Note: the PDK is modified. The flow below ran on ASAP7 with modified .lib files, in which the cells' delays, pin capacitances and power were randomly rescaled. The results are therefore not those of the original ASAP7. The other PDK files (.lef, .gds, wire RC) are unchanged.

===== src/rtl/edge_frame_writer.sv =====
// Edge-class frame writer: places classified pixels into a double-buffered frame
// store. A completed frame is held until display vsync swaps the read and write banks.
module edge_frame_writer #(
  parameter int H_ACTIVE = 640,
  parameter int V_ACTIVE = 480,
  parameter int ADDR_W   = 19
) (
  input  logic              video_clk,
  input  logic              reset,
  input  logic              pix_valid,
  input  logic [2:0]        pix_class,
  input  logic              pix_sof,
  output logic              pix_ready,
  input  logic              disp_vsync,
  output logic              wr_en,
  output logic [ADDR_W:0]   wr_addr,
  output logic [2:0]        wr_data,
  output logic              rd_bank,
  output logic              frame_done,
  output logic              err_short,
  output logic [1:0]        fsm_state
);

  // Handshake: a pixel transfers on a rising edge where pix_valid & pix_ready.
  // pix_ready depends on state only, so it never depends on pix_valid.

  localparam int XW = (H_ACTIVE > 1) ? $clog2(H_ACTIVE) : 1;
  localparam int YW = (V_ACTIVE > 1) ? $clog2(V_ACTIVE) : 1;
  localparam logic [XW-1:0] X_LAST = XW'(H_ACTIVE - 1);
  localparam logic [YW-1:0] Y_LAST = YW'(V_ACTIVE - 1);

  typedef enum logic [1:0] {
    IDLE  = 2'd0,
    WRITE = 2'd1,
    HOLD  = 2'd2
  } state_t;

  state_t            state, state_nx;
  logic [XW-1:0]     x, x_nx;
  logic [YW-1:0]     y, y_nx;
  logic [ADDR_W-1:0] lin, lin_nx, wr_lin;
  logic              wr_bank, wr_bank_nx, rd_bank_nx;
  logic              vsync_q, vsync_fall;
  logic              accept, write_go, done_go, err_go;

  assign pix_ready  = (state != HOLD);
  assign accept     = pix_valid & pix_ready;
  assign vsync_fall = vsync_q & ~disp_vsync;
  assign fsm_state  = state;

  always_comb begin
    state_nx   = state;
    x_nx       = x;
    y_nx       = y;
    lin_nx     = lin;
    wr_bank_nx = wr_bank;
    rd_bank_nx = rd_bank;
    wr_lin     = lin;
    write_go   = 1'b0;
    done_go    = 1'b0;
    err_go     = 1'b0;
    case (state)
      IDLE: begin
        if (accept && pix_sof) begin
          write_go = 1'b1;
          wr_lin   = '0;
          x_nx     = XW'(1);
          y_nx     = '0;
          lin_nx   = ADDR_W'(1);
          state_nx = WRITE;
        end
      end
      WRITE: begin
        if (accept) begin
          write_go = 1'b1;
          if (pix_sof) begin
            // Early sof: drop the partial frame and restart at the origin.
            err_go = 1'b1;
            wr_lin = '0;
            x_nx   = XW'(1);
            y_nx   = '0;
            lin_nx = ADDR_W'(1);
          end else if (x == X_LAST && y == Y_LAST) begin
            done_go  = 1'b1;
            state_nx = HOLD;
            x_nx     = '0;
            y_nx     = '0;
            lin_nx   = '0;
          end else if (x == X_LAST) begin
            x_nx   = '0;
            y_nx   = y + YW'(1);
            lin_nx = lin + ADDR_W'(1);
          end else begin
            x_nx   = x + XW'(1);
            lin_nx = lin + ADDR_W'(1);
          end
        end
      end
      HOLD: begin
        if (vsync_fall) begin
          rd_bank_nx = wr_bank;
          wr_bank_nx = ~wr_bank;
          state_nx   = IDLE;
        end
      end
      default: state_nx = IDLE;
    endcase
  end

  always_ff @(posedge video_clk) begin
    if (reset) begin
      state      <= IDLE;
      x          <= '0;
      y          <= '0;
      lin        <= '0;
      wr_bank    <= 1'b1;
      rd_bank    <= 1'b0;
      wr_en      <= 1'b0;
      wr_addr    <= '0;
      wr_data    <= '0;
      frame_done <= 1'b0;
      err_short  <= 1'b0;
      vsync_q    <= 1'b1;
    end else begin
      state      <= state_nx;
      x          <= x_nx;
      y          <= y_nx;
      lin        <= lin_nx;
      wr_bank    <= wr_bank_nx;
      rd_bank    <= rd_bank_nx;
      wr_en      <= write_go;
      frame_done <= done_go;
      err_short  <= err_go;
      vsync_q    <= disp_vsync;
      if (write_go) begin
        wr_addr <= {wr_bank, wr_lin};
        wr_data <= pix_class;
      end
    end
  end

endmodule


===== config.mk =====
export PLATFORM = asap7
export DESIGN_NAME = edge_frame_writer
export DESIGN_NICKNAME = d
export VERILOG_FILES = /design/src/rtl/edge_frame_writer.sv
export SDC_FILE = /design/constraint.sdc
export NUM_CORES = 1
export LEC_CHECK = 0
export BUFFER_PORTS_ARGS = -buffer_cell BUFx2_ASAP7_75t_R
export CAP_MARGIN = 20
export CORE_ASPECT_RATIO = 1.25
export CORE_MARGIN = 2.5
export CORE_UTILIZATION = 50
export CORNER = TC
export DETAILED_ROUTE_END_ITERATION = 8
export MAX_ROUTING_LAYER = M5
export PLACE_DENSITY = 0.7
export SETUP_SLACK_MARGIN = 50.0
export SLEW_MARGIN = 15
export SYNTH_ARGS = -nofsm -noshare
export SYNTH_HDL_FRONTEND = slang
export SYNTH_SLANG_ARGS = --single-unit
export TC_NLDM_LIB_FILES = /design/modified/asap7sc7p5t_AO_RVT_TT_nldm_211120.lib /design/modified/asap7sc7p5t_INVBUF_RVT_TT_nldm_220122.lib /design/modified/asap7sc7p5t_OA_RVT_TT_nldm_211120.lib /design/modified/asap7sc7p5t_SIMPLE_RVT_TT_nldm_211120.lib /design/modified/asap7sc7p5t_SEQ_RVT_TT_nldm_220123.lib
export TNS_END_PERCENT = 100

===== constraint.sdc =====
# times in ps, capacitances in fF
create_clock -name video_clk -period 634 [get_ports video_clk]
set_input_delay 63.4 -clock video_clk [delete_from_list [all_inputs] [get_ports video_clk]]
set_output_delay 63.4 -clock video_clk [all_outputs]
set_load 2 [all_outputs]

===== asap7_excerpts/config.mk =====
# Some lines of asap7/config.mk
# A value set with ?= is a default, which the design's own settings replace.
export DONT_USE_CELLS          = *x1p*_ASAP7* *xp*_ASAP7*
export DONT_USE_CELLS          += SDF* ICG*
export PLACE_DENSITY ?= 0.60
export MIN_ROUTING_LAYER       ?= M2
export MIN_CLK_ROUTING_LAYER   ?= M4
export MAX_ROUTING_LAYER       ?= M7

===== asap7_excerpts/tech.lef =====
# Some lines of asap7/lef/asap7_tech_1x_201209.lef
LAYER M2
  TYPE ROUTING ;
  DIRECTION HORIZONTAL ;
  WIDTH 0.018 ;
  PITCH 0.045 0.036 ;
END M2
LAYER M3
  TYPE ROUTING ;
  DIRECTION VERTICAL ;
  PITCH 0.036 ;
  WIDTH 0.018 ;
END M3
LAYER M4
  TYPE ROUTING ;
  DIRECTION HORIZONTAL ;
  PITCH 0.048 ;
  WIDTH 0.024 ;
END M4
LAYER M5
  TYPE ROUTING ;
  DIRECTION VERTICAL ;
  PITCH 0.048 ;
  WIDTH 0.024 ;
END M5
LAYER M6
  TYPE ROUTING ;
  DIRECTION HORIZONTAL ;
  PITCH 0.064 ;
  WIDTH 0.032 ;
END M6
LAYER M7
  TYPE ROUTING ;
  DIRECTION VERTICAL ;
  PITCH 0.064 ;
  WIDTH 0.032 ;
  TYPE ROUTING ;
  DIRECTION VERTICAL ;
END M7
# Some lines of asap7/lef/asap7sc7p5t_28_R_1x_220121a.lef
SITE asap7sc7p5t
  CLASS CORE ;
  SIZE 0.054 BY 0.270 ;
END asap7sc7p5t

===== asap7_excerpts/setRC.tcl =====
# Some lines of asap7/setRC.tcl
# kohm/um and fF/um, for estimates until the routed wires are extracted.
set_layer_rc -layer M2 -resistance 4.62311E-02 -capacitance 1.84542E-01
set_layer_rc -layer M3 -resistance 3.63251E-02 -capacitance 1.53955E-01
set_layer_rc -layer M4 -resistance 2.03083E-02 -capacitance 1.89434E-01
set_layer_rc -layer M5 -resistance 1.93005E-02 -capacitance 1.71593E-01
set_layer_rc -layer M6 -resistance 1.18619E-02 -capacitance 1.76146E-01
set_layer_rc -layer M7 -resistance 1.25311E-02 -capacitance 1.47030E-01
set_wire_rc -signal -resistance 3.23151E-02 -capacitance 1.73323E-01
set_wire_rc -clock -resistance 5.13971E-02 -capacitance 1.44549E-01

===== asap7_excerpts/modified/cells.lib =====
/* modified .lib (not the original values) */
/* Excerpt of the modified library that the flow read. It holds, for a selection of cell families,
   the type with the most instances after synthesis (run 1). It also covers part of the worst setup
   path after layout (run 1). Delay tables are given for some arcs of that path, cut to the rows and
   columns near its slews and loads. Where several tables fit an arc's edges, the slowest sets its
   delay; tables that set no delay on this path are left out. The other tables are samples, cut to
   their first index points. Units and nominal conditions, the same in each file, are given once.
   Other cells, attributes and tables are omitted. */
/* /design/modified/asap7sc7p5t_AO_RVT_TT_nldm_211120.lib (modified) */
library (asap7sc7p5t_AO_RVT_TT_nldm_211120) {
  delay_model : table_lookup;
  capacitive_load_unit (1,ff);
  leakage_power_unit : "1pW";
  time_unit : "1ps";
  voltage_unit : "1V";
  input_threshold_pct_fall : 50;
  input_threshold_pct_rise : 50;
  nom_voltage : 0.7;
  output_threshold_pct_fall : 50;
  output_threshold_pct_rise : 50;
  slew_lower_threshold_pct_fall : 10;
  slew_lower_threshold_pct_rise : 10;
  slew_upper_threshold_pct_fall : 90;
  slew_upper_threshold_pct_rise : 90;
  lu_table_template (delay_template_7x7_x1) {
    variable_1 : input_net_transition;
    variable_2 : total_output_net_capacitance;
  }
  cell (AO211x2_ASAP7_75t_R) {
    area : 0.23328;
    leakage_power () {
      value : 93.8825;
    }
    pin (Y) {
      direction : output;
      function : "(A1 * A2) + (B) + (C)";
      timing () {
        related_pin : "A1";
        timing_sense : positive_unate;
        timing_type : combinational;
        cell_rise (delay_template_7x7_x1) {
          index_1 ("5, 10, 20");
          index_2 ("1.44, 2.88, 5.76");
          values ( \
            "35.0045, 40.041, 48.6235", \
            "36.7809, 41.8468, 50.4316", \
            "40.7155, 45.752, 54.302" \
          );
        }
      }
    }
    pin (A1) {
      direction : input;
      capacitance : 0.823233;
      rise_capacitance : 0.80965;
      fall_capacitance : 0.823233;
    }
    pin (A2) {
      direction : input;
      capacitance : 0.775675;
      rise_capacitance : 0.768762;
      fall_capacitance : 0.775675;
    }
    pin (B) {
      direction : input;
      capacitance : 0.746322;
      rise_capacitance : 0.733857;
      fall_capacitance : 0.746322;
    }
    pin (C) {
      direction : input;
      capacitance : 0.782481;
      rise_capacitance : 0.782481;
      fall_capacitance : 0.780822;
    }
  }
}
/* /design/modified/asap7sc7p5t_INVBUF_RVT_TT_nldm_220122.lib (modified) */
library (asap7sc7p5t_INVBUF_RVT_TT_nldm_211120) {
  lu_table_template (delay_template_7x7_x1) {
    variable_1 : input_net_transition;
    variable_2 : total_output_net_capacitance;
  }
  cell (BUFx2_ASAP7_75t_R) {
    area : 0.0729;
    leakage_power () {
      value : 103.684;
    }
    pin (Y) {
      direction : output;
      function : "A";
      timing () {
        related_pin : "A";
        timing_sense : positive_unate;
        timing_type : combinational;
        cell_rise (delay_template_7x7_x1) {
          index_1 ("5, 10, 20");
          index_2 ("1.44, 2.88");
          values ( \
            "22.6236, 27.053", \
            "24.9984, 29.3348", \
            "29.3142, 33.6798" \
          );
        }
      }
    }
    pin (A) {
      direction : input;
      capacitance : 0.742648;
      rise_capacitance : 0.742648;
      fall_capacitance : 0.74258;
    }
  }
  cell (INVx1_ASAP7_75t_R) {
    area : 0.04374;
    leakage_power () {
      value : 36.3227;
    }
    pin (Y) {
      direction : output;
      function : "!A";
      timing () {
        related_pin : "A";
        timing_sense : negative_unate;
        timing_type : combinational;
        cell_rise (delay_template_7x7_x1) {
          index_1 ("5, 10");
          index_2 ("0.72, 1.44, 2.88");
          values ( \
            "8.84115, 12.5968, 19.9366", \
            "11.1352, 14.8684, 22.1605" \
          );
        }
      }
    }
    pin (A) {
      direction : input;
      capacitance : 0.706718;
      rise_capacitance : 0.706718;
      fall_capacitance : 0.706398;
    }
  }
}
/* /design/modified/asap7sc7p5t_OA_RVT_TT_nldm_211120.lib (modified) */
library (asap7sc7p5t_OA_RVT_TT_nldm_211120) {
  lu_table_template (delay_template_7x7_x1) {
    variable_1 : input_net_transition;
    variable_2 : total_output_net_capacitance;
  }
  power_lut_template (power_template_7x7_x1) {
    variable_1 : input_transition_time;
    variable_2 : total_output_net_capacitance;
  }
  cell (OA211x2_ASAP7_75t_R) {
    area : 0.11664;
    pin (Y) {
      direction : output;
      function : "(A1 * B * C) + (A2 * B * C)";
      timing () {
        related_pin : "C";
        timing_sense : positive_unate;
        timing_type : combinational;
        when : "(A1 * A2 * B)";
        cell_fall (delay_template_7x7_x1) {
          index_1 ("20, 40, 80");
          index_2 ("1.44, 2.88");
          values ( \
            "59.7877, 65.5729", \
            "70.6791, 76.4558", \
            "91.0096, 96.8804" \
          );
        }
      }
    }
    pin (A1) {
      direction : input;
      capacitance : 0.658924;
      rise_capacitance : 0.652216;
      fall_capacitance : 0.658924;
    }
    pin (A2) {
      direction : input;
      capacitance : 0.697826;
      rise_capacitance : 0.697479;
      fall_capacitance : 0.697826;
    }
    pin (B) {
      direction : input;
      capacitance : 0.531646;
      rise_capacitance : 0.531646;
      fall_capacitance : 0.523191;
    }
    pin (C) {
      direction : input;
      capacitance : 0.546013;
      rise_capacitance : 0.546013;
      fall_capacitance : 0.534406;
    }
  }
  cell (OAI22x1_ASAP7_75t_R) {
    area : 0.1458;
    leakage_power () {
      value : 72.137;
    }
    pin (Y) {
      direction : output;
      function : "(!A1 * !A2) + (!B1 * !B2)";
      internal_power () {
        related_pin : "B2";
        when : "(!A1 * A2 * !B1)";
        rise_power (power_template_7x7_x1) {
          index_1 ("5, 10");
          index_2 ("0.72, 1.44, 2.88");
          values ( \
            "0.336934, 0.33767, 0.339037", \
            "0.331601, 0.331729, 0.335405" \
          );
        }
      }
    }
    pin (A1) {
      direction : input;
      capacitance : 1.44486;
      rise_capacitance : 1.4232;
      fall_capacitance : 1.44486;
    }
    pin (A2) {
      direction : input;
      capacitance : 1.63107;
      rise_capacitance : 1.63107;
      fall_capacitance : 1.62849;
    }
    pin (B1) {
      direction : input;
      capacitance : 1.32131;
      rise_capacitance : 1.31904;
      fall_capacitance : 1.32131;
    }
    pin (B2) {
      direction : input;
      capacitance : 1.51442;
      rise_capacitance : 1.51442;
      fall_capacitance : 1.49351;
    }
  }
}
/* /design/modified/asap7sc7p5t_SIMPLE_RVT_TT_nldm_211120.lib (modified) */
library (asap7sc7p5t_SIMPLE_RVT_TT_nldm_211120) {
  lu_table_template (delay_template_7x7_x1) {
    variable_1 : input_net_transition;
    variable_2 : total_output_net_capacitance;
  }
  power_lut_template (power_template_7x7_x1) {
    variable_1 : input_transition_time;
    variable_2 : total_output_net_capacitance;
  }
  cell (AND2x4_ASAP7_75t_R) {
    area : 0.1458;
    pin (Y) {
      direction : output;
      function : "(A * B)";
      timing () {
        related_pin : "B";
        timing_sense : positive_unate;
        timing_type : combinational;
        cell_fall (delay_template_7x7_x1) {
          index_1 ("20, 40, 80");
          index_2 ("11.52, 23.04");
          values ( \
            "40.6525, 53.0481", \
            "49.097, 61.5451", \
            "60.9663, 73.6078" \
          );
        }
      }
    }
    pin (A) {
      direction : input;
      capacitance : 1.42172;
      rise_capacitance : 1.42172;
      fall_capacitance : 1.39019;
    }
    pin (B) {
      direction : input;
      capacitance : 1.37112;
      rise_capacitance : 1.36978;
      fall_capacitance : 1.37112;
    }
  }
  cell (AND3x1_ASAP7_75t_R) {
    area : 0.08748;
    leakage_power () {
      value : 34.2584;
    }
    pin (Y) {
      direction : output;
      function : "(A * B * C)";
      internal_power () {
        related_pin : "C";
        rise_power (power_template_7x7_x1) {
          index_1 ("5, 10, 20");
          index_2 ("0.72, 1.44, 2.88");
          values ( \
            "0.101919, 0.106365, 0.111143", \
            "0.0985673, 0.102809, 0.107617", \
            "0.0936263, 0.0974752, 0.099863" \
          );
        }
      }
    }
    pin (A) {
      direction : input;
      capacitance : 0.819759;
      rise_capacitance : 0.818852;
      fall_capacitance : 0.819759;
    }
    pin (B) {
      direction : input;
      capacitance : 0.768691;
      rise_capacitance : 0.768691;
      fall_capacitance : 0.75213;
    }
    pin (C) {
      direction : input;
      capacitance : 0.767683;
      rise_capacitance : 0.767683;
      fall_capacitance : 0.749595;
    }
  }
  cell (NAND2x1_ASAP7_75t_R) {
    area : 0.08748;
    leakage_power () {
      value : 63.8648;
    }
    pin (Y) {
      direction : output;
      function : "(!A) + (!B)";
      timing () {
        related_pin : "A";
        timing_sense : negative_unate;
        timing_type : combinational;
        cell_rise (delay_template_7x7_x1) {
          index_1 ("5, 10, 20");
          index_2 ("0.72, 1.44");
          values ( \
            "9.96202, 12.8076", \
            "11.6088, 14.5478", \
            "15.1207, 18.0043" \
          );
        }
      }
    }
    pin (A) {
      direction : input;
      capacitance : 1.38626;
      rise_capacitance : 1.38626;
      fall_capacitance : 1.33556;
    }
    pin (B) {
      direction : input;
      capacitance : 1.38646;
      rise_capacitance : 1.38438;
      fall_capacitance : 1.38646;
    }
  }
  cell (NOR2x1_ASAP7_75t_R) {
    area : 0.08748;
    leakage_power () {
      value : 61.5471;
    }
    pin (Y) {
      direction : output;
      function : "(!A * !B)";
      timing () {
        related_pin : "A";
        timing_sense : negative_unate;
        timing_type : combinational;
        cell_rise (delay_template_7x7_x1) {
          index_1 ("5, 10, 20");
          index_2 ("0.72, 1.44");
          values ( \
            "13.2945, 17.3134", \
            "15.4483, 19.4989", \
            "18.8679, 23.3752" \
          );
        }
      }
    }
    pin (A) {
      direction : input;
      capacitance : 1.16158;
      rise_capacitance : 1.11794;
      fall_capacitance : 1.16158;
    }
    pin (B) {
      direction : input;
      capacitance : 1.17993;
      rise_capacitance : 1.17993;
      fall_capacitance : 1.17706;
    }
  }
  cell (OR3x1_ASAP7_75t_R) {
    area : 0.08748;
    leakage_power () {
      value : 74.0899;
    }
    pin (Y) {
      direction : output;
      function : "(A) + (B) + (C)";
    }
    pin (A) {
      direction : input;
      capacitance : 0.65066;
      rise_capacitance : 0.65066;
      fall_capacitance : 0.648353;
    }
    pin (B) {
      direction : input;
      capacitance : 0.608368;
      rise_capacitance : 0.595917;
      fall_capacitance : 0.608368;
    }
    pin (C) {
      direction : input;
      capacitance : 0.608683;
      rise_capacitance : 0.59507;
      fall_capacitance : 0.608683;
    }
  }
  cell (OR4x2_ASAP7_75t_R) {
    area : 0.11664;
    pin (Y) {
      direction : output;
      function : "(A) + (B) + (C) + (D)";
      timing () {
        related_pin : "A";
        timing_sense : positive_unate;
        timing_type : combinational;
        cell_fall (delay_template_7x7_x1) {
          index_1 ("40, 80");
          index_2 ("2.88, 5.76");
          values ( \
            "76.0703, 86.4752", \
            "91.3023, 101.73" \
          );
        }
      }
      timing () {
        related_pin : "C";
        timing_sense : positive_unate;
        timing_type : combinational;
        cell_fall (delay_template_7x7_x1) {
          index_1 ("40, 80");
          index_2 ("2.88, 5.76");
          values ( \
            "79.5226, 89.9615", \
            "89.5329, 100.194" \
          );
        }
      }
    }
    pin (A) {
      direction : input;
      capacitance : 0.653677;
      rise_capacitance : 0.653677;
      fall_capacitance : 0.652561;
    }
    pin (B) {
      direction : input;
      capacitance : 0.606735;
      rise_capacitance : 0.593844;
      fall_capacitance : 0.606735;
    }
    pin (C) {
      direction : input;
      capacitance : 0.603156;
      rise_capacitance : 0.59064;
      fall_capacitance : 0.603156;
    }
    pin (D) {
      direction : input;
      capacitance : 0.622312;
      rise_capacitance : 0.608779;
      fall_capacitance : 0.622312;
    }
  }
  cell (OR5x1_ASAP7_75t_R) {
    area : 0.11664;
    pin (Y) {
      direction : output;
      function : "(A) + (B) + (C) + (D) + (E)";
      timing () {
        related_pin : "C";
        timing_sense : positive_unate;
        timing_type : combinational;
        cell_fall (delay_template_7x7_x1) {
          index_1 ("20, 40, 80, 160");
          index_2 ("1.44, 2.88");
          values ( \
            "71.4853, 81.7471", \
            "76.9627, 87.1924", \
            "86.1558, 96.6946", \
            "99.7942, 110.62" \
          );
        }
      }
    }
    pin (A) {
      direction : input;
      capacitance : 0.568327;
      rise_capacitance : 0.568327;
      fall_capacitance : 0.566827;
    }
    pin (B) {
      direction : input;
      capacitance : 0.516634;
      rise_capacitance : 0.503972;
      fall_capacitance : 0.516634;
    }
    pin (C) {
      direction : input;
      capacitance : 0.514807;
      rise_capacitance : 0.501781;
      fall_capacitance : 0.514807;
    }
    pin (D) {
      direction : input;
      capacitance : 0.5155;
      rise_capacitance : 0.502745;
      fall_capacitance : 0.5155;
    }
    pin (E) {
      direction : input;
      capacitance : 0.556538;
      rise_capacitance : 0.54286;
      fall_capacitance : 0.556538;
    }
  }
  cell (XOR2x2_ASAP7_75t_R) {
    area : 0.16038;
    leakage_power () {
      value : 86.1462;
    }
    pin (Y) {
      direction : output;
      function : "(A * !B) + (!A * B)";
      timing () {
        related_pin : "A";
        timing_sense : positive_unate;
        timing_type : combinational;
        when : "!B";
        cell_rise (delay_template_7x7_x1) {
          index_1 ("5, 10, 20");
          index_2 ("1.44, 2.88, 5.76");
          values ( \
            "22.1734, 25.9339, 32.3788", \
            "23.3346, 27.0925, 33.5373", \
            "25.4876, 29.2281, 35.6504" \
          );
        }
      }
    }
    pin (A) {
      direction : input;
      capacitance : 1.22471;
      rise_capacitance : 1.11607;
      fall_capacitance : 1.22471;
    }
    pin (B) {
      direction : input;
      capacitance : 1.2928;
      rise_capacitance : 1.2928;
      fall_capacitance : 1.28257;
    }
  }
}
/* /design/modified/asap7sc7p5t_SEQ_RVT_TT_nldm_220123.lib (modified) */
library (asap7sc7p5t_SEQ_RVT_TT_nldm_220123) {
  lu_table_template (delay_template_7x7) {
    variable_1 : input_net_transition;
    variable_2 : total_output_net_capacitance;
  }
  power_lut_template (passive_power_template_7x1) {
    variable_1 : input_transition_time;
  }
  cell (DFFHQNx1_ASAP7_75t_R) {
    area : 0.2916;
    leakage_power () {
      value : 144.734;
    }
    pin (QN) {
      direction : output;
      function : "IQN";
      timing () {
        related_pin : "CLK";
        timing_sense : non_unate;
        timing_type : rising_edge;
        cell_fall (delay_template_7x7) {
          index_1 ("40, 80");
          index_2 ("2.88, 5.76");
          values ( \
            "68.8863, 81.1939", \
            "76.55, 88.8651" \
          );
        }
      }
    }
    pin (CLK) {
      direction : input;
      capacitance : 0.493725;
      rise_capacitance : 0.493446;
      fall_capacitance : 0.493725;
      internal_power () {
        when : "(!D * !QN)";
        fall_power (passive_power_template_7x1) {
          index_1 ("5, 10, 20");
          values ( \
            "0.510715, 0.50766, 0.50241" \
          );
        }
      }
    }
    pin (D) {
      direction : input;
      capacitance : 0.581175;
      rise_capacitance : 0.581175;
      fall_capacitance : 0.577934;
    }
    ff (IQN,IQNN) {
      clocked_on : "CLK";
      next_state : "!D";
    }
  }
}

The following results are with the modified .lib, not the original.
-- Word-level counts from Yosys, hierarchy flattened
Index checks and enable logic that the tools add are counted.
- output and inout bits: 30
- flip-flop bits (word level): 69
- logic and storage cells: 74
- bitwise operators: 6
- reductions and logical operators: 10
- multiplexer cells: 32
- add/subtract/negate cells: 3
- eq/ne operators: 11
- operators with widths (kind ; number):
    19-bit 2-to-1 mux ; 7
    19-bit one-hot mux with 2 select lines ; 2
    10-bit 2-to-1 mux ; 5
    9-bit 2-to-1 mux ; 5
    10-bit one-hot mux with 2 select lines ; 1
    19-bit by 1-bit adder with 19-bit output (second input constant) ; 1
    9-bit one-hot mux with 2 select lines ; 1
    2-bit inequality test (second input constant) ; 6
    10-bit by 1-bit adder with 10-bit output (second input constant) ; 1
    10-bit == test (second input constant) ; 1
    2-bit 2-to-1 mux ; 5
    9-bit by 1-bit adder with 9-bit output (second input constant) ; 1
    9-bit == test (second input constant) ; 1
    2-bit one-hot mux with 3 select lines ; 1
    5-bit AND reduction ; 1
    1-bit 2-to-1 mux ; 4
    4-bit inequality test (second input constant) ; 1
    1-bit inverter ; 4
    4-bit AND reduction ; 1
    4-bit OR reduction ; 1
    3-bit AND reduction ; 1
    3-bit OR reduction ; 1
    1-bit AND ; 2
    2-bit by 1-bit == test with 1-bit output (second input constant) ; 1
    6 further kinds ; 7

-- Logic depth before layout (Yosys ltp)
Gate-level depths: netlist (run 1).
- depth in word-level cells: 6
- depth in mapped cells: 7
- gate-level depth less buffers: 5

-- Least setup slack after synthesis (run 1)
No wires, ideal clock.
- path type: register to register
- start: register x[2]
- end: register y[6]
- required time: 625.9 ps
- period minus slack after synthesis: 435.1 ps
- buffers on the path: 1
- arrival: 427.0 ps
- stages on the path, launching flop included: 7
- setup slack: 198.9 ps
- setup time: 8.1 ps
- cells stage by stage: DFFHQNx1 > OR4x2 > OR4x2 > OR5x1 > AND2x4 > BUFx12f > OA211x2
- longest elaborated chain between the ends: 6
- elaborated cells between the ends (all ways): 8
- classes of those cells: 2 x eq/ne; 4 x mux; 2 x reduce/logical
- RTL lines (element ; RTL line ; source):
    start: declaration ; 39 ; logic [XW-1:0] x, x_nx;
    start signal: assignment ; 126 ; x <= x_nx;
    10-bit == test (*) ; 83, 89 ;
    1-bit logical AND ; 83 ; end else if (x == X_LAST && y == Y_LAST) begin
    9-bit 2-to-1 mux ; 83 ;
    9-bit 2-to-1 mux ; 76 ; if (pix_sof) begin
    9-bit 2-to-1 mux ; 74 ; if (accept) begin
    9-bit one-hot mux with 2 select lines ; 62 ; case (state)
    end signal: assignment ; 127 ; y <= y_nx;
    end: declaration ; 40 ; logic [YW-1:0] y, y_nx;
Mark *: on every way between the ends. The rest lies on a longest branch, timed or not. The select of a mux whose other input is x is not followed.
A chain may end at the register's enable or synchronous reset.

-- Final worst setup path (run 1)
- start: register x[2]
- end: register y[7]
Same word-level chain as after synthesis.

-- Cells and area after synthesis (run 1), for the excerpt's cell types
- cells by type (cell ; number ; area (sq um)):
    DFFHQNx1 ; 69 ; 20.120
    INVx1 ; 36 ; 1.575
    AND3x1 ; 21 ; 1.837
    OR3x1 ; 20 ; 1.750
    NAND2x1 ; 19 ; 1.662
    OAI22x1 ; 18 ; 2.624
    OA211x2 ; 17 ; 1.983
    BUFx2 ; 10 ; 0.729
    XOR2x2 ; 8 ; 1.283
    OR4x2 ; 5 ; 0.583
    NOR2x1 ; 5 ; 0.437
    OR5x1 ; 4 ; 0.467
    AO211x2 ; 2 ; 0.467
    AND2x4 ; 1 ; 0.146
    other types (16) ; 65 ; 6.969
    total ; 300 ; 42.632

-- Slew, load and delay along the final worst setup path (run 1)
With extracted wires. A load is pins plus wire; the timer also models wire resistance, so a delay can differ from the table's value at that load.
- path type: register to register
- clock arrival at the launching flip-flop: 93.9 ps
- arc by arc (cell ; pins ; transitions ; wire delay to the input (ps) ; input transition (ps) ; output load (fF) ; arc delay (ps)):
    DFFHQNx1 ; CLK -> QN ; rise -> fall ; 0.0 ; 45.2 ; 4.32 ; 75.8
    OR4x2 ; A -> Y ; fall -> fall ; 0.5 ; 45.9 ; 4.30 ; 83.1
    OR4x2 ; C -> Y ; fall -> fall ; 0.8 ; 40.8 ; 4.27 ; 84.5
    OR5x1 ; C -> Y ; fall -> fall ; 0.7 ; 40.6 ; 2.24 ; 82.7
    AND2x4 ; B -> Y ; fall -> fall ; 0.2 ; 41.4 ; 21.34 ; 57.2
    OA211x2 ; C -> Y ; fall -> fall ; 5.8 ; 60.6 ; 0.68 ; 78.0
- arrival: 563.3 ps
- required time: 724.6 ps
- setup slack: 161.3 ps

The following results are with the modified .lib, not the original.
==> summary.txt, run 1 <==
sequential group share of total power: 56.1%
GRT Residual Overflow: 0
io pins: 38
max cap viols: 0
worst rel slew slack: 50.1%
Final HPWL DP: 506 µm
PD cells: 4390 mW/mm²
largest area contributor in the netlist: DFFHQNx1
postcts setup bufs: 0
Seq/Total Area, Yosys: 47.2%
critical path, cell by cell: OR4x2 -> OR4x2 -> OR5x1 -> AND2x4 -> OA211x2
routability cong.: 0.563
global-route usage over all layers: 5.56%
via count: 2598
Layout Skew: 9.51 ps
critical path's top delay family: simple AND/OR/NAND/NOR gates
f_max: 2120 MHz
ranking of synthesized cells by area: DFFHQNx1, OAI22x1, OA211x2, OAI21x1, AND3x1
Internal Power: 0.148 mW
HP Class: input pin to flop
Final Hold Violating Endpoints: 0
P_sw: 0.0602 mW
net count reported at finish: 345
Worst-path clk slew: 45 ps
htree depth: 3
DRC viols: 0
CP max stage delay: 84 ps
Skew-Pair Late Insertion Delay: 96 ps
# fillers: 441
row count: 37
Area growth syn-to-layout: 11.5%
type of destination of the critical path: flop
largest net degree at the start of global routing: 26
period utilization: 74.6%
CP max FO: 25
wl on M2: 277 µm
placed inst area: 46.2 µm²
post-route setup TNS: 0 ps
TritonCTS clock tree: done
die width: 13.3 µm
status: finished clean
first-pass GRT wire length: 1.14 mm
DRT iter0 DRCs: 104
final setup vio count: 0
Gate power share: 7.4%
commonest non-fill, non-tap cell in the layout: DFFHQNx1
CP Data Arrival Time: 563 ps
WL/cell: 1.64 µm
fraction of layout cells with a size suffix above 1: 34.3%
most common cell type on the critical path: OR4x2
mapped cell area: 42.6 µm²
Net Sw Frac: 28.9%
worst path bufs/invs: 0
Slew Viols, Final: 0
number of library cell types mapped by synthesis: 30
routed length on M4: 52 µm
Vias/cell: 6.26
LEAKAGE: 24.9 nW
Die ar.: 203 µm²
commonest cells after routing, fill and taps aside: DFFHQNx1, BUFx2, INVx1, AND3x1, OR3x1
clk sinks: 69
Final Instance Area: 47.5 µm²
RSZ-0062 raised after global routing: no
Yosys warning count: 1
die height: 15.3 µm
IO Port Bufs: 37
number of global-route vias before repair: 2496
Num CTS Buffers: 9
Post-CTS Resized: 0
startpoint types: flop
core area: 82.0 µm²
Initial Util: 52.0%
Post-DRT Antenna Nets: 0
slowest CP cell: OR4x2
CP Data Required Time: 725 ps
top routing layer in use: M5
Worst Max-Slew Pin Slew: 160 ps
Mapped Cells: 300
syn nets: 308
Seq cells post-synth: 69
Post-Route WL: 681 µm
R2R setup slack: 161 ps
top-area cell type share of the netlist area: 47.2%
M3 wire len: 314 µm
n_diodes: 0
drt first pass iters: 4
clock tree buffer depth: 2
syn avg cell area: 0.142 µm²
critical path type: flop to flop
clock power share: 36.5%
clock root cell: BUFx2
Final min period: 473 ps
Peak VDD IR: 0.00106 V
==> synth_stat cells <==
master,number
OAI22x1,18
DFFHQNx1,69
BUFx12f,1
AND2x2,12
BUFx2,10
OA211x2,17
OR5x2,1
AO21x1,2
OA21x2,2
INVx1,36
AND5x1,1
XOR2x2,8
AO211x2,2
BUFx6f,2
OR2x2,10
BUFx4f,1
OAI21x1,16
OR5x1,4
NAND2x1,19
NOR2x1,5
OR4x1,10
BUFx3,1
AND2x4,1
AOI21x1,2
AND3x1,21
XNOR2x2,1
OA22x2,1
OR3x1,20
OR2x4,2
OR4x2,5
==> kinds of logic after synthesis <==
group / after synthesis / synth area share, %
AOI/OAI and AO/OA: 60 / 18.1
xor gates and xnor gates: 9 / 3.39
buffers and inverters: 51 / 7.18
DFF: 69 / 47.2
and+or+nand+nor: 111 / 24.2
==> worst reg2reg max path: cells and delay by family, from the launching register on <==
kind | cells | stage delay, ps
AND/OR/NAND/NOR | 4 | 310
AO/OA/AOI/OAI | 1 | 84
flip-flops | 1 | 76
==> power by group through the flow <==
stage	logic, mW	clock network [mW]	registers [mW]
final	0.0154	0.0761	0.117
after detailed placement	0.0154	0	0.122
after floorplan	0.0143	0	0.122
after global routing	0.0164	0.0815	0.117
after CTS	0.0155	0.0773	0.117
after global placement	0.0153	0	0.122
==> flip-flops by register name, summed over array words and instances, names as in the netlist <==
name	count
lin	19
err_short	1
rd_bank	1
wr_addr	20
wr_bank	1
wr_data	3
y	9
fsm_state	2
wr_en	1
x	10
vsync_q	1
frame_done	1
==> routing by layer <==
metal	global-route usage, %	up-vias
M4	2.03	30
M6	-	0
M3	8.00	87
M7	-	-
M5	2.35	0
M2	8.61	1369
M1	-	1112
==> metrics by stage <==
stage                     power [mW]  setup WS (ps)  utilization (%)  hold slack (ps)  std cells
after floorplan                0.136            199                -             59.3        300
after global placement         0.138            180             56.3             60.5        398
after detailed placement       0.138            176             56.3             61.1        398
after CTS                      0.210            168             57.9            0.601        414
after global routing           0.215            152             58.0             15.4        415
final                          0.209            161             58.0             20.4        415
==> cell type report <==
class / count / area (µm²) / share of cell area, %
Timing Repair Buffer: 41 / 3.02 / 6.35
Multi-Input combinational cell: 180 / 19.4 / 40.9
Inverter: 36 / 1.57 / 3.31
Tap cell: 74 / 2.16 / 4.54
Sequential cell: 69 / 20.1 / 42.3
Clock inverter: 3 / 0.204 / 0.429
Clock buffer: 12 / 1.01 / 2.12
==> final timing paths <==
kind / cells after the start / from / end
min reg2reg: 1 / wr_addr[12] / wr_addr[12]
max: 5 / x[2] / y[7]
max reg2reg: 5 / x[2] / y[7]
min: 3 / reset / fsm_state[1]
==> timing repair <==
item                       4_1_cts  5_1_grt
hold buffers                     1        1
hold endpoints to repair         2        1
setup endpoints to repair        0        0
(Power assumes the default switching activity.)
==> run 2, diff against run 1 <==
==> constraint.sdc (replaced) <==
# times in ps, capacitances in fF
create_clock -name video_clk -period 460 [get_ports video_clk]
set_input_delay 46 -clock video_clk [delete_from_list [all_inputs] [get_ports video_clk]]
set_output_delay 46 -clock video_clk [all_outputs]
set_load 2 [all_outputs]
The following results are with the modified .lib, not the original.
==> run 2 against run 1 <==
Compared with the run above: non-clock buffer count grew 18; global-route usage rose by 0.44 points; critical path depth rose by 1; register-to-register slack worse by 110 ps; clock-buffer cell count is 1 lower; critical endpoint is now lin[17].
==> summary.txt, run 2 (synthesis gave the netlist of run 1 again) <==
status: finished clean
Net Sw Frac: 29.2% (+0.30 points)
CP max FO: 6 (-76%)
startpoint types: flop
GRT Residual Overflow: 0 (unchanged)
htree depth: 3 (unchanged)
Worst-path clk slew: 47 ps (+2 ps)
critical path, cell by cell: OR4x2 -> OR4x2 -> OR5x1 -> BUFx3 -> AND2x4 -> AND2x2
clock root cell: BUFx2
Gate power share: 8.7% (+1.3 points)
Slew Viols, Final: 0 (unchanged)
commonest cells after routing, fill and taps aside: DFFHQNx1, BUFx2, INVx1, AND3x1, OR3x1
Peak VDD IR: 0.00163 V (+54%)
GR peak layer: M3
Area growth syn-to-layout: 16.7%
largest net degree at the start of global routing: 19 (-27%)
Biggest register: wr_addr
Num CTS Buffers: 9 (unchanged)
core area: 82.0 µm² (unchanged)
RSZ-0062 raised after global routing: yes
Skew-Pair Late Insertion Delay: 97 ps (about the same)
critical path type: flop to flop
worst hold margin: 8.59 ps (-11.8 ps)
most common cell type on the critical path: OR4x2
Final Hold Violating Endpoints: 0 (unchanged)
worst path bufs/invs: 1 (+1)
commonest non-fill, non-tap cell in the layout: DFFHQNx1
n_diodes: 0 (unchanged)
TritonCTS clock tree: done
f_max: 2420 MHz (+14%)
M4 Usage GRT: 2.38% (+0.35 points)
IO Port Bufs: 37 (unchanged)
number of global-route vias before repair: 2684 (+7.5%)
slowest CP cell: OR5x1
# fillers: 422 (-4.3%)
Vias/cell: 6.41 (+2.4%)
CP Data Arrival Time: 510 ps (-53 ps)
drt first pass iters: 4 (unchanged)
routability cong.: 0.577 (+2.5%)
worst rel slew slack: 52.8% (+2.7 points)
M2 GRT Util: 9.10% (+0.49 points)
R2R setup slack: 47 ps (-114 ps)
Post-DRT Antenna Nets: 0 (unchanged)
PD cells: 5810 mW/mm² (+32%)
io pins: 38 (unchanged)
WL/cell: 1.71 µm (+4.3%)
global-route usage over all layers: 6.01% (+0.44 points)
Final HPWL DP: 522 µm (+3.1%)
LEAKAGE: 27.7 nW (+11%)
DRT iter0 DRCs: 36 (-65%)
die width: 13.3 µm (unchanged)
period utilization: 89.8% (+15 points)
Initial Util: 52.0% (unchanged)
top flop regs: wr_addr (20), lin (19), x (10)
DRC viols: 0 (unchanged)
Final min period: 413 ps (-59.7 ps)
clock power share: 35.5% (-1.0 points)
HP Class: input pin to flop
P_sw: 0.0843 mW (+40%)
post-route setup TNS: 0 ps (unchanged)
Final Instance Area: 49.7 µm² (+4.6%)
clock tree buffer depth: 2 (unchanged)
clk sinks: 69 (unchanged)
max reg flops: 20 (unchanged)
row count: 37 (unchanged)
type of destination of the critical path: flop
Die ar.: 203 µm² (unchanged)
first-pass GRT wire length: 1.23 mm (+7.3%)
Layout Skew: 8.69 ps (-0.823 ps)
Internal Power: 0.205 mW (+38%)
net count reported at finish: 366 (+6.1%)
die height: 15.3 µm (unchanged)
final setup vio count: 0 (unchanged)
max cap viols: 0 (unchanged)
CP max stage delay: 93 ps (+8 ps)
Worst Max-Slew Pin Slew: 151 ps (-8.70 ps)
placed inst area: 46.8 µm² (+1.3%)
Post-Route WL: 748 µm (+9.8%)
via count: 2802 (+7.9%)
fraction of layout cells with a size suffix above 1: 38.0% (+3.7 points)
sequential group share of total power: 55.8% (-0.3 points)
M3 Use GR: 9.20% (+1.2 points)
CP Data Required Time: 557 ps (-168 ps)
critical path's top delay family: simple AND/OR/NAND/NOR gates
==> run 2: final timing paths <==
path,start,endpoint,cells after the start
setup reg to reg,x[2],lin[17],6
setup / recovery,x[2],lin[17],6
hold / removal,reset,wr_addr[8],3
hold reg to reg,wr_addr[18],wr_addr[18],1
==> run 2: final cells by class <==
cell class | instances | area (µm²) | share of cell area (%)
Timing Repair Buffer | 59 | 4.71 | 9.47
Sequential cell | 69 | 20.1 | 40.5
Clock buffer | 11 | 0.889 | 1.79
Multi-Input combinational cell | 183 | 20.0 | 40.2
Inverter | 36 | 1.57 | 3.17
Tap cell | 74 | 2.16 | 4.34
Clock inverter | 5 | 0.306 | 0.616
==> run 2: what timing repair did <==
action,in CTS,in global routing
hold buffers,3,0
resized for setup,3,1
endpoints found under the setup margin,26,22
pin swaps,11,10
setup buffers,8,1
endpoints found under the hold margin,3,0
gates cloned,3,1
==> run 2: metrics by stage <==
stage                     worst slack, ps  total power [mW]  utilization [%]  instances
after floorplan                      25.6             0.188                -        300
after global placement               18.7             0.191             57.1        405
after detailed placement             13.1             0.191             57.1        405
after CTS                            44.1             0.290             60.4        435
after global routing                 43.3             0.298             60.7        437
final                                47.0             0.289             60.7        437
==> run 2: power by group through the flow <==
stage               Combinational, mW  Sequential (mW)  Clock [mW]
floorplan                      0.0202            0.168           0
detailed placement             0.0220            0.169           0
global placement               0.0218            0.169           0
CTS                            0.0251            0.161       0.104
global route                   0.0263            0.162       0.110
finish                         0.0251            0.161       0.102
==> run 2: worst reg2reg max path, stage by stage (launching register included) <==
cell and delay [ps]:
DFFHQNx1 63, OR4x2 72, OR4x2 72, OR5x1 93, BUFx3 49, AND2x4 36, AND2x2 31
==> run 2: layer usage <==
layer / share of wire, % / vias to the layer above / routed length (µm)
M7: 0 / - / 0
M6: 0 / 0 / 0
M5: 4.0 / 0 / 30
M4: 8.2 / 29 / 61
M3: 48 / 106 / 361
M2: 39 / 1509 / 294
M1: - / 1158 / -
==> run 3, diff against run 2 <==
--- a/config.mk
+++ b/config.mk
@@ -11,9 +11,10 @@
 export CORE_MARGIN = 2.5
 export CORE_UTILIZATION = 50
 export CORNER = TC
+export CTS_BUF_LIST = BUFx8_ASAP7_75t_R
 export DETAILED_ROUTE_END_ITERATION = 8
 export MAX_ROUTING_LAYER = M5
-export PLACE_DENSITY = 0.7
+export PLACE_DENSITY = 0.72
 export SETUP_SLACK_MARGIN = 50.0
 export SLEW_MARGIN = 15
 export SYNTH_ARGS = -nofsm -noshare
==> constraint.sdc (replaced) <==
# times in ps, capacitances in fF
create_clock -name video_clk -period 415 [get_ports video_clk]
set_input_delay 41.5 -clock video_clk [delete_from_list [all_inputs] [get_ports video_clk]]
set_output_delay 41.5 -clock video_clk [all_outputs]
set_load 2 [all_outputs]
The following results are with the modified .lib, not the original.
==> run 3 against run 2 <==
Compared with the run above: routed wire length down 1.1%; worst setup slack worse by 39 ps; critical path depth stayed put; non-clock buffer count rose by 14; first-iteration DRC count rose by 72%; register-to-register slack lost 39 ps; via count is 0.32% higher; sequential power increased by 11%; critical path type unchanged; largest cell class unchanged; highest routed layer unchanged.
==> summary.txt, run 3 (synthesis gave the netlist of run 1 again) <==
DRC viols: 0 (unchanged)
Setup WS pre-CTS: 1.58 ps (-11.5 ps)
Post-DRT Antenna Nets: 0 (unchanged)
IO Port Bufs: 37 (unchanged)
Worst-path clk slew: 23 ps (-24 ps)
clock power share: 47.7% (+12 points)
global-route usage over all layers: 5.98% (-0.024 points)
reg-to-reg endpoint: lin[13]
worst hold margin: 6.34 ps (-2.25 ps)
Design Power: 0.402 mW (+39%)
commonest cells after routing, fill and taps aside: DFFHQNx1, BUFx2, INVx1, BUFx3, AND3x1
drt first pass iters: 3 (-1)
LEAKAGE: 31.7 nW (+14%)
CP Data Arrival Time: 479 ps (-31 ps)
CP max stage delay: 85 ps (-8 ps)
Skew-Pair Late Insertion Delay: 77 ps (-20 ps)
top flop regs: wr_addr (20), lin (19), x (10)
TritonCTS clock tree: done
sequential group share of total power: 44.4% (-11 points)
period utilization: 98.0% (+8.2 points)
Finished Layout Cells: 449 (+2.7%)
Final Instance Area: 52.4 µm² (+5.4%)
core area: 82.0 µm² (unchanged)
f_max: 2460 MHz (+1.6%)
Final HPWL DP: 548 µm (+5.0%)
net count reported at finish: 378 (+3.3%)
first-pass GRT wire length: 1.23 mm (+0.24%)
Vias/cell: 6.26 (-2.4%)
n_diodes: 0 (unchanged)
Slew Viols, Final: 0 (unchanged)
Post-Route WL: 740 µm (-1.1%)
FF-to-FF path depth: 6 (unchanged)
CP Data Required Time: 487 ps (-70 ps)
Reg-to-Reg Start: x[4]
final setup vio count: 0 (unchanged)
CP endpoint: lin[13]
post-route setup TNS: 0 ps (unchanged)
Final Hold Violating Endpoints: 0 (unchanged)
P_sw: 0.104 mW (+23%)
die height: 15.3 µm (unchanged)
DRT iter0 DRCs: 62 (+72%)
slowest CP cell: OR5x1
RSZ-0062 raised after global routing: yes
Internal Power: 0.298 mW (+46%)
Initial Util: 52.0% (unchanged)
Final WS setup: 8.43 ps (-38.6 ps)
Gate power share: 7.9% (-0.8 points)
startpoint types: flop
via count: 2811 (+0.32%)
fraction of layout cells with a size suffix above 1: 40.5% (+2.5 points)
largest net degree at the start of global routing: 19 (unchanged)
worst path bufs/invs: 1 (unchanged)
Layout Skew: 5.25 ps (-3.44 ps)
Final min period: 407 ps (-6.42 ps)
R2R setup slack: 8 ps (-39 ps)
type of destination of the critical path: flop
die width: 13.3 µm (unchanged)
Net Sw Frac: 25.8% (-3.3 points)
clk sinks: 69 (unchanged)
cell depth of the worst setup path: 6 (unchanged)
clock tree buffer depth: 2 (unchanged)
number of global-route vias before repair: 2745 (+2.3%)
Setup crit start: x[4]
max cap viols: 0 (unchanged)
Num CTS Buffers: 9 (unchanged)
PD cells: 7670 mW/mm² (+32%)
htree depth: 3 (unchanged)
critical path's top delay family: simple AND/OR/NAND/NOR gates
Die ar.: 203 µm² (unchanged)
row count: 37 (unchanged)
GRT Residual Overflow: 0 (unchanged)
critical path, cell by cell: OR4x2 -> OR4x2 -> OR5x1 -> AND2x4 -> BUFx6f -> AND2x4
critical path type: flop to flop
Core Util, Final: 63.9% (+3.3 points)
Peak VDD IR: 0.00306 V (+88%)
Worst Max-Slew Pin Slew: 134 ps (-16.6 ps)
commonest non-fill, non-tap cell in the layout: DFFHQNx1
HP Class: input pin to flop
io pins: 38 (unchanged)
worst rel slew slack: 58.0% (+5.2 points)
WL/cell: 1.65 µm (-3.7%)
Biggest register: wr_addr
DP Cell Count: 418 (+3.2%)
clock root cell: BUFx8
placed inst area: 48.2 µm² (+2.9%)
Area growth syn-to-layout: 23.0%
routability cong.: 0.584 (+1.2%)
max reg flops: 20 (unchanged)
status: finished clean
CP max FO: 7 (+1)
## run 3: cell types whose count changed in the layout (fill, tap and decap cells not counted), sizes merged
cell	previous run	this run
BUF	70	84
AND2	16	14
## run 3: worst min-delay path by stage
stage	startpoint	endpoint	slack (ps)	cells past startpoint
2_1_floorplan	reset	fsm_state[1]	38	1
3_3_place_gp	wr_addr[6]	wr_addr[6]	60	1
3_5_place_dp	wr_addr[4]	wr_addr[4]	61	1
4_1_cts	disp_vsync	vsync_q	5	2
5_1_grt	disp_vsync	vsync_q	5	2
6_report	disp_vsync	vsync_q	6	2
## run 3: worst reg2reg max path, stage by stage (launching register included)
cell and delay, ps:
DFFHQNx1 57, OR4x2 70, OR4x2 78, OR5x1 85
AND2x4 50, BUFx6f 36, AND2x4 27
## run 3: layout make-up
type                       instances  area (µm²)
clock buffer                      11        1.92
sequential                        69        20.1
fill                             434        29.6
multi-input combinational        181        20.0
inverter                          36        1.57
clock inverter                     5       0.408
tap                               74        2.16
timing repair buffer              73        6.24
## run 3: power groups by stage
stage               Sequential [mW]  Clock [mW]  Combinational, mW
global route                  0.179       0.199             0.0333
floorplan                     0.186           0             0.0228
detailed placement            0.186           0             0.0286
global placement              0.186           0             0.0285
finish                        0.178       0.192             0.0317
CTS                           0.178       0.194             0.0319
## run 3: repair_timing
| item | 4_1_cts | 5_1_grt |
|---|---|---|
| pin swaps | 14 | 5 |
| hold endpoints to repair | 1 | 0 |
| resized for setup | 8 | 2 |
| endpoints found under the setup margin | 36 | 49 |
| hold buffers | 1 | 0 |
| cloned | 1 | 0 |
| setup buffers | 10 | 3 |
## run 3: metal layers
metal	routed length [µm]	track usage (%)
M2	284	8.92
M7	0	-
M5	30	1.66
M4	59	2.24
M3	366	9.49
M6	0	-
